<file path="src/rtl/imem_loader.sv">
// imem_loader: packs a host byte stream little-endian into 32-bit words and writes them into the instruction region.
// Define IMEM_LOADER_CHECKSUM_EN to add a running mod-2^32 checksum of written words.
module imem_loader #(
    parameter int ADDR_W = 64,
    parameter logic [ADDR_W-1:0] IM_BASE = ADDR_W'(2048),
    parameter logic [ADDR_W-1:0] IM_LIMIT = ADDR_W'(6144),
    parameter int CNT_W = 11
) (
    input  logic              clk,
    input  logic              reset,
    input  logic              start,
    input  logic [ADDR_W-1:0] base_addr,
    input  logic              byte_valid,
    input  logic [7:0]        byte_data,
    input  logic              byte_last,
    output logic              byte_ready,
    output logic              wr_en,
    output logic [ADDR_W-1:0] wr_addr,
    output logic [5:0]        wr_row,
    output logic [5:0]        wr_col,
    output logic [31:0]       wr_data,
    output logic              busy,
    output logic              done,
    output logic              trap,
    output logic [CNT_W-1:0]  word_count
`ifdef IMEM_LOADER_CHECKSUM_EN
    ,
    output logic [31:0]       checksum
`endif
);
    typedef enum logic [2:0] {IDLE, COLLECT, WRITE, DONE, TRAP} state_t;
    state_t state;
    logic [1:0] byte_idx;
    logic [31:0] word, word_nxt;
    logic [ADDR_W-1:0] cur_addr;
    logic last_seen, bad_base;
    assign bad_base = |base_addr[1:0] || base_addr < IM_BASE || base_addr >= IM_LIMIT;
    assign byte_ready = state == COLLECT;
    assign busy = state == COLLECT || state == WRITE;
    assign wr_row = wr_addr[13:8];
    assign wr_col = wr_addr[7:2];
    always_comb word_nxt = word | ({24'b0, byte_data} << {byte_idx, 3'b000});
    always_ff @(posedge clk or posedge reset) begin
        if (reset) begin
            state <= IDLE;
            byte_idx <= '0;
            word <= '0;
            cur_addr <= '0;
            last_seen <= 1'b0;
            wr_en <= 1'b0;
            wr_addr <= '0;
            wr_data <= '0;
            done <= 1'b0;
            trap <= 1'b0;
            word_count <= '0;
`ifdef IMEM_LOADER_CHECKSUM_EN
            checksum <= '0;
`endif
        end else begin
            case (state)
                IDLE, DONE, TRAP: if (start) begin
                    done <= 1'b0;
                    if (bad_base) begin
                        state <= TRAP;
                        trap <= 1'b1;
                    end else begin
                        state <= COLLECT;
                        trap <= 1'b0;
                        cur_addr <= base_addr;
                        word_count <= '0;
                        byte_idx <= '0;
                        word <= '0;
                        last_seen <= 1'b0;
`ifdef IMEM_LOADER_CHECKSUM_EN
                        checksum <= '0;
`endif
                    end
                end
                COLLECT: if (byte_valid) begin
                    word <= word_nxt;
                    byte_idx <= byte_idx + 2'd1;
                    if (byte_idx == 2'd3 || byte_last) begin
                        state <= WRITE;
                        wr_en <= 1'b1;
                        wr_addr <= cur_addr;
                        wr_data <= word_nxt;
                        last_seen <= byte_last;
                    end
                end
                WRITE: begin
                    wr_en <= 1'b0;
                    cur_addr <= cur_addr + ADDR_W'(4);
                    word_count <= word_count + CNT_W'(1);
                    byte_idx <= '0;
                    word <= '0;
`ifdef IMEM_LOADER_CHECKSUM_EN
                    checksum <= checksum + wr_data;
`endif
                    // A stream that has not ended but has no room left for another word overflows the region
                    if (last_seen) begin
                        state <= DONE;
                        done <= 1'b1;
                    end else if (cur_addr + ADDR_W'(4) >= IM_LIMIT) begin
                        state <= TRAP;
                        trap <= 1'b1;
                    end else begin
                        state <= COLLECT;
                    end
                end
                default: state <= IDLE;
            endcase
        end
    end
endmodule

</file>
<file path="config.mk">
export PLATFORM = ihp-sg13g2
export DESIGN_NAME = imem_loader
export DESIGN_NICKNAME = d
export VERILOG_FILES = /design/src/rtl/imem_loader.sv
export SDC_FILE = /design/constraint.sdc
export NUM_CORES = 1
export LEC_CHECK = 0
export BUFFER_PORTS_ARGS = -buffer_cell sg13g2_buf_4
export CAP_MARGIN = 20
export CORE_MARGIN = 24
export CORE_UTILIZATION = 50
export CTS_CLUSTER_DIAMETER = 120
export CTS_CLUSTER_SIZE = 4
export DETAILED_ROUTE_END_ITERATION = 10
export PLACE_DENSITY_LB_ADDON = 0.12
export SLEW_MARGIN = 20
export SYNTH_ARGS = -nofsm -noshare
export SYNTH_HDL_FRONTEND = slang
export SYNTH_SLANG_ARGS = --single-unit
</file>
<file path="constraint.sdc">
create_clock -name clk -period 4.4 [get_ports clk]
set_input_delay 0.66 -clock clk [delete_from_list [all_inputs] [get_ports clk]]
set_output_delay 0.66 -clock clk [all_outputs]
set_load 0.05 [all_outputs]
</file>
==> results of run 1 <==
[synthesized netlist by cell type (18+ instances only)]
cell,n,area [um2]
nand4_1,22,240
nor3_1,20,181
and2_1,18,163
nor2_1,133,965
inv_1,26,142
a21oi_1,141,1280
nand2_1,58,421
buf_1,127,922
dfrbpq_1,212,10400
a21o_1,18,229
nor4_1,26,283
o21ai_1,108,980
mux2_1,71,1290
nand3_1,52,472
[worst paths after layout]
path,slack [ns],depth (start not counted),endpoint,start
setup / recovery,1.80,8,trap,cur_addr[13]
hold / removal,0.27,1,cur_addr[0],cur_addr[0]
setup reg to reg,1.80,8,trap,cur_addr[13]
hold reg to reg,0.27,1,cur_addr[0],cur_addr[0]
max in group asynchronous,2.50,7,wr_data[17],reset
min in group asynchronous,0.62,2,word_count[2],reset
[through the flow]
stage | hold WS, ns | setup slack, ns | area, um2
floorplan | 0.255 | 1.71 | 19200
global placement | 0.265 | 1.61 | 21900
detailed placement | 0.265 | 1.55 | 21900
CTS | 0.272 | 1.79 | 24700
global route | 0.288 | 1.55 | 24700
finish | 0.270 | 1.80 | 24700
[sequential cells by signal, summed over array words and instances (netlist names)]
name / cells
state: 3
done: 1
word: 32
byte_idx: 2
cur_addr: 64
word_count: 11
last_seen: 1
trap: 1
wr_en: 1
wr_data: 32
wr_addr: 64
[final cells by class]
type | instances | area, um2
Sequential cell | 212 | 10400
Multi-Input combinational cell | 756 | 7660
Timing Repair Buffer | 311 | 3720
Inverter | 26 | 143
Fill cell | 1802 | 13100
Clock buffer | 65 | 2750
[placed cells by master (no fill, tap or decap), types with 2 or more instances in the layout]
| master | n |
|---|---|
| a21o_1 | 18 |
| a21oi_1 | 141 |
| a221oi_1 | 4 |
| a22oi_1 | 10 |
| and2_1 | 18 |
| and3_1 | 8 |
| and4_1 | 12 |
| buf_1 | 110 |
| buf_16 | 56 |
| buf_4 | 201 |
| buf_8 | 9 |
| dfrbpq_1 | 212 |
| inv_1 | 25 |
| mux2_1 | 71 |
| nand2_1 | 58 |
| nand2b_1 | 10 |
| nand3_1 | 52 |
| nand3b_1 | 5 |
| nand4_1 | 22 |
| nor2_1 | 133 |
| nor2b_1 | 5 |
| nor3_1 | 20 |
| nor4_1 | 26 |
| nor4_2 | 5 |
| o21ai_1 | 108 |
| or2_1 | 3 |
| or3_1 | 2 |
| or4_1 | 5 |
| xnor2_1 | 10 |
| xor2_1 | 7 |
[power breakdown]
group	switching (mW)	internal, mW	total [mW]
clock	0.730	1.98	2.71
combinational	0.0771	0.0574	0.135
sequential	0.00654	2.56	2.56
[cells by family after synthesis]
group	share of synthesized area, %
xor+xnor	1.28
flops	54.0
buf+inv	6.11
mux	6.70
compound gates	13.8
simple gates	18.1
[routing by layer]
layer   share of wire [%]  routed length, um
Metal3                 45              18700
Metal5                  0                  0
Metal4                2.0                815
Metal2                 53              21700
==> run metrics, run 1 <==
CP endpoint kind=flop; Worst EP arrival=between 2 and 3 ns; WL final=approximately 41 mm; post-CTS setup buffers=0; placed cells=around 1300; Tapcells=0; antenna viol nets, final=0; setup_tns=0 ns; Total GRT Usage=9.17%; status=finished, final reports clean; first-pass GRT wire length=63.9 mm; maximum vdd drop=0.00296 V; die height=about 240 um; Final period util=roughly three fifths; die width=244 um; nets=between 1000 and 1500; Synth Warn #=1; Seq cells post-synth=212; cell family with most CP delay=simple AND/OR/NAND/NOR gates; Req. time, crit path=about 4.6 ns; Worst-Margin Slew=0.459 ns; DR vias=slightly below 9000; Port Buf Inserts=200; Worst path slowest cell=nor4_2; Final Util=around two thirds; crit-path most repeated cell=nor4_2; Fmax=384 MHz; effective utilization at floorplan=between 50 and 60%; initial antenna violation count=0; Top Ports=approximately 200; Primary FF master, synth=dfrbpq_1; pins over their fanout limit=0; worst path cell trace=nand4_1 -> nor4_2 -> nand2_2 -> nor4_2 -> mux2_1 -> nor4_1 -> and4_1 -> o21ai_1; endpoints failing hold=0; Clock Skew=approximately 0.013 ns; Post-Syn Area=19200 um2; Pre-antenna DRT Iters=4; total CTS buffers=just over 60; register area share after synthesis=54.0%; Rel. slew slack=between 80% and 90%; vias in the first global route=9084; DIE AREA=59600 um2; CORE AREA=roughly 38000 um2; Layout Cells excl Fill=1370; max_cap viols=0; fraction of layout instances using a drive strength above 1=between 20% and 30%; ant diodes=0; critical-path maximum fanout=8; Hold Crit Class=reg -> reg; Rows=around 50; CTS root buffer=buf_8; GRT Metal2 Usage=a little under a quarter; net count after synthesis=~1200; largest stage delay on the critical path=around 0.42 ns; Clock Path Buffers=3; H-tree depth=3; clk sinks=approximately 210; Post-Syn Area per Cell=approximately 17 um2; hpwl dp=31.7 mm; RSZ-0062 raised after global routing=no; fin crit period=2.60 ns; Overflow after GRT=0; largest net degree at the start of global routing=9; startpoint types=flop; global routing's busiest layer=Metal2; worst-skew pair later-pin latency=roughly 0.32 ns; post-synthesis cell count=1130; Yosys cell types=32; WL per Instance=between 30 and 40 um; Post-CTS Resized=0; Slew Limit Fails=0; Post-route DRC=0; DRT iter0 DRCs=approximately 450; vias per cell=between 6 and 7; setup violators final=0; P per Cell Area=219 nW/um2; Setup CP Type=reg -> reg; Worst-path clk slew=roughly 0.020 ns; # hold bufs at CTS=0; total power=between 5 and 6 mW; GR Util Metal4=0.0735%; area delta synth->final=28.3%; leakage=1030 nW; Metal3 usage=between 10 and 15%; TritonCTS clock tree=done; routability cong.=between 0.6 and 0.7; CP bufs+invs=0
Power figures use the tool's default switching activity.
==> run 2, diff against run 1 <==
Clock period 4.4 ns to 2.2 ns, I/O delays scaled along.
==> run 2 against run 1 <==
Against the previous run: sequential cell count is the same; cell area is 2.0% higher; register-to-register slack got worse by 1.7 ns; non-clock buffer count increased by 64; global-route usage increased by 0.18 points; wire length up 1.3%; clock power grew 100%; first-iteration DRC count up 8.6%.
==> run metrics, run 2 (synthesis results as in run 1) <==
Final Util=66.6%; CORE AREA=between 30000 and 40000 um2; Tapcells=0; hpwl dp=approximately 33 mm; initial antenna violation count=0; status=finished, final reports clean; Setup CP Type=reg -> reg; CP endpoint kind=flop; P per Cell Area=430 nW/um2; clk sinks=between 200 and 250; Req. time, crit path=~2.4 ns; Hold Crit Class=in -> reg; vias per cell=around 6.2; Rel. slew slack=between 80 and 90%; # hold bufs at CTS=0; WL final=41.8 mm; fraction of layout instances using a drive strength above 1=roughly 20%; worst-skew pair later-pin latency=0.32 ns; Top Ports=about 200; setup_tns=0 ns; RSZ-0062 raised after global routing=no; endpoints failing hold=0; die height=~240 um; Final period util=roughly 93%; most frequent cells in the layout=dfrbpq_1 (212), buf_4 (202), buf_1 (159); Layout Cells excl Fill=~1400; maximum vdd drop=roughly 0.0068 V; DR vias=between 8000 and 9000; pins over their fanout limit=0; total CTS buffers=62; Overflow after GRT=0; Worst EP arrival=between 2 and 2.5 ns; setup violators final=0; Fmax=486 MHz; placed cells=about 1400; fill cell count=1750; TritonCTS clock tree=done; CTS root buffer=buf_8; DIE AREA=59600 um2; startpoint types=flop; DRT iter0 DRCs=493; critical-path maximum fanout=5; Post-CTS Resized=0; leakage=around 1000 nW; Post-route DRC=0; Largest regs=cur_addr (64), wr_addr (64); Clock Path Buffers=3; commonest non-fill, non-tap cell in the layout=dfrbpq_1; area delta synth->final=30.9%; Clock Skew=~0.0067 ns; pre-CTS WS=0.0419 ns; post-CTS setup buffers=0; ant diodes=0; die width=approximately 240 um; Worst-path clk slew=roughly 0.02 ns; largest net degree at the start of global routing=9; H-tree depth=3; WL per Instance=29.1 um; antenna viol nets, final=0; Port Buf Inserts=200; Total GRT Usage=9.35%; Pre-antenna DRT Iters=5; routability cong.=0.599; Rows=51; Slew Limit Fails=0; Worst-Margin Slew=around 0.34 ns; Final WS setup=0.144 ns; effective utilization at floorplan=slightly above 50%; vias in the first global route=about 9300; fin crit period=~2 ns; max_cap viols=0; nets=~1500; first-pass GRT wire length=roughly 65 mm
## run 2: worst paths after layout
path,start,slack (ns),to,cells after the start
worst max-delay path,cur_addr[25],0.14,trap,9
worst min-delay path,base_addr[3],0.19,cur_addr[3],3
worst max register to register,cur_addr[25],0.14,trap,9
worst min register to register,cur_addr[1],0.27,cur_addr[1],1
max in group asynchronous,reset,1.27,wr_addr[43],5
min in group asynchronous,reset,0.26,cur_addr[0],2
## run 2: worst max-delay path, stage by stage, from the launching register on
cell      delay (ns)
dfrbpq_1        0.18
nand4_1         0.22
nor4_2          0.25
buf_1           0.15
and4_1          0.26
nand3_1         0.15
xnor2_1         0.13
nor4_1          0.22
and4_1          0.28
o21ai_1         0.09
## run 2: metal layers
metal,global-route usage (%),routed length (um),up-vias
Metal5,0,0,-
Metal4,0.0514,853,0
Metal3,15.4,19500,167
Metal2,22.6,21500,4021
Metal1,-,-,4712
## run 2: final cells by class
| class | count | area (um2) | area share [%] |
|---|---|---|---|
| Inverter | 26 | 147 | 0.584 |
| Clock buffer | 65 | 2750 | 10.9 |
| Sequential cell | 212 | 10400 | 41.3 |
| Timing Repair Buffer | 375 | 4210 | 16.7 |
| Multi-Input combinational cell | 756 | 7660 | 30.5 |
## run 2: power by group
group	total [mW]	internal, mW	switching (mW)
Clock	5.42	3.96	1.46
Sequential	5.13	5.11	0.0122
Combinational	0.271	0.116	0.154
Total	10.8	9.19	1.63
## run 2: per-stage QoR
stage	power, mW	hold WS (ns)	instance area (um2)
6_report	10.8	0.194	25200
5_1_grt	11.0	0.186	25200
4_1_cts	10.9	0.175	25200
3_5_place_dp	5.44	0.269	22400
3_3_place_gp	5.43	0.265	22400
2_1_floorplan	5.28	0.255	19200
==> run 3, diff against run 2 <==
Settings changed: BUFFER_PORTS_ARGS -buffer_cell sg13g2_buf_4 to unset, DONT_BUFFER_PORTS set to 1.
==> run 3 against run 2 <==
Against the previous run: via count fell by 5.8%; total power shrank 0.88%; first-iteration DRC count is 0.61% lower; largest power group unchanged; die area did not move.
==> run metrics, run 3 (synthesis results as in run 1) <==
Clock Skew=roughly 0.012 ns; first-pass GRT wire length=about 62 mm; Post-route DRC=0; status=finished, final reports clean; Slew Limit Fails=0; WL per Instance=~33 um; CP endpoint kind=flop; Final Util=about three fifths; pre-CTS WS=about 0.069 ns; worst-skew pair later-pin latency=0.33 ns; Overflow after GRT=0; # hold bufs at CTS=0; Final WS setup=0.224 ns; area delta synth->final=16.0%; DIE AREA=59600 um2; WL final=slightly above 40 mm; Layout Cells excl Fill=~1200; setup_tns=0 ns; CORE AREA=37800 um2; hpwl dp=between 30 and 40 mm; fin crit period=between 1.5 and 2 ns; H-tree depth=3; maximum vdd drop=about 0.0081 V; Largest regs=cur_addr (64), wr_addr (64); CTS root buffer=buf_8; placed cells=roughly 1200; Rel. slew slack=between 80% and 90%; Metal4 WL post-DR=~1.0 mm; initial antenna violation count=0; fraction of layout instances using a drive strength above 1=just over 7%; effective utilization at floorplan=50.9%; most frequent cells in the layout=dfrbpq_1 (212), buf_1 (163), a21oi_1 (141); Port Buf Inserts=0; Worst-path clk slew=0.02 ns; clk sinks=212; Clock Path Buffers=3; setup violators final=0; routability cong.=between 0.6 and 0.7; startpoint types=flop; fill cell count=around 1900; Pre-antenna DRT Iters=4; Hold WS=0.120 ns; max_cap viols=0; Rows=a little over 50; antenna viol nets, final=0; vias in the first global route=about 8600; routed length on Metal2=between 20 and 25 mm; DR vias=around 8400; endpoints failing hold=0; P per Cell Area=around 480 nW/um2; pins over their fanout limit=0; vias per cell=between 6 and 7; commonest non-fill, non-tap cell in the layout=dfrbpq_1; critical-path maximum fanout=7; ant diodes=0; DRT iter0 DRCs=slightly below 500; die height=~240 um; largest net degree at the start of global routing=9; Top Ports=roughly 200; routed wl Metal3=around 19 mm; leakage=1120 nW; Worst-Margin Slew=0.472 ns; RSZ-0062 raised after global routing=no; TritonCTS clock tree=done; Setup CP Type=reg -> reg; Fmax=between 500 and 600 MHz; Worst EP arrival=approximately 2.2 ns; die width=between 200 and 250 um; Req. time, crit path=roughly 2.4 ns; nets=approximately 1300; Tapcells=0; Final period util=between 80% and 90%; total CTS buffers=62; Hold Crit Class=in -> reg; Total GRT Usage=9.06%
==> run 3: cell types whose count changed in the layout (fill, tap and decap cells not counted) <==
cell | before | now
buf_1 | 159 | 163
buf_2 | 14 | 7
buf_4 | 202 | 2
buf_8 | 9 | 11
nor4_1 | 26 | 24
nor4_2 | 5 | 7
==> run 3: layer usage <==
layer / share of wire (%) / global-route usage, % / vias up
Metal5: 0.0049 / 0 / -
Metal1: - / - / 4295
Metal3: 47 / 15.0 / 179
Metal4: 2.5 / 0.0882 / 2
Metal2: 50 / 21.8 / 3904
==> run 3: repair_timing <==
action,CTS,global route
setup endpoints to repair,0,3
setup buffers,0,4
gates resized for setup,0,3
==> run 3: power by group <==
part           internal (mW)  switching [mW]  total, mW
logic                 0.0254          0.0700     0.0955
clock network           3.96            1.49       5.45
registers               5.11          0.0651       5.18
total                   9.10            1.63       10.7
==> run 3: path summary, 6_finish.rpt <==
kind / from / endpoint / slack [ns] / cells past startpoint
max in group asynchronous: reset / wr_data[26] / 1.29 / 4
setup reg to reg: cur_addr[9] / state[0] / 0.22 / 10
setup / recovery: cur_addr[9] / state[0] / 0.22 / 10
min in group asynchronous: reset / wr_addr[63] / 0.31 / 2
hold / removal: base_addr[3] / cur_addr[3] / 0.12 / 2
hold reg to reg: cur_addr[1] / cur_addr[1] / 0.27 / 1
==> run 3: layout make-up <==
class / count / area (um2) / share of cell area (%)
Multi-Input combinational cell: 756 / 7690 / 34.5
Clock buffer: 65 / 2750 / 12.3
Sequential cell: 212 / 10400 / 46.6
Timing Repair Buffer: 174 / 1320 / 5.93
Inverter: 26 / 147 / 0.659
==> run 3: worst max-delay path, stage by stage, from the launching register on <==
cell and delay, ns:
dfrbpq_1 0.24, nand3_1 0.24, nor4_2 0.20, buf_2 0.16, nand4_1 0.19, mux2_1 0.20
nand4_1 0.15, nor4_2 0.15, nand4_1 0.16, buf_1 0.11, a21oi_1 0.06
==> run 3: through the flow <==
stage / total power [mW] / cell area [um2]
4_1_cts: 10.8 / 22200
3_5_place_dp: 5.31 / 19500
5_1_grt: 10.9 / 22300
2_1_floorplan: 5.28 / 19200
6_report: 10.7 / 22300
3_3_place_gp: 5.31 / 19500
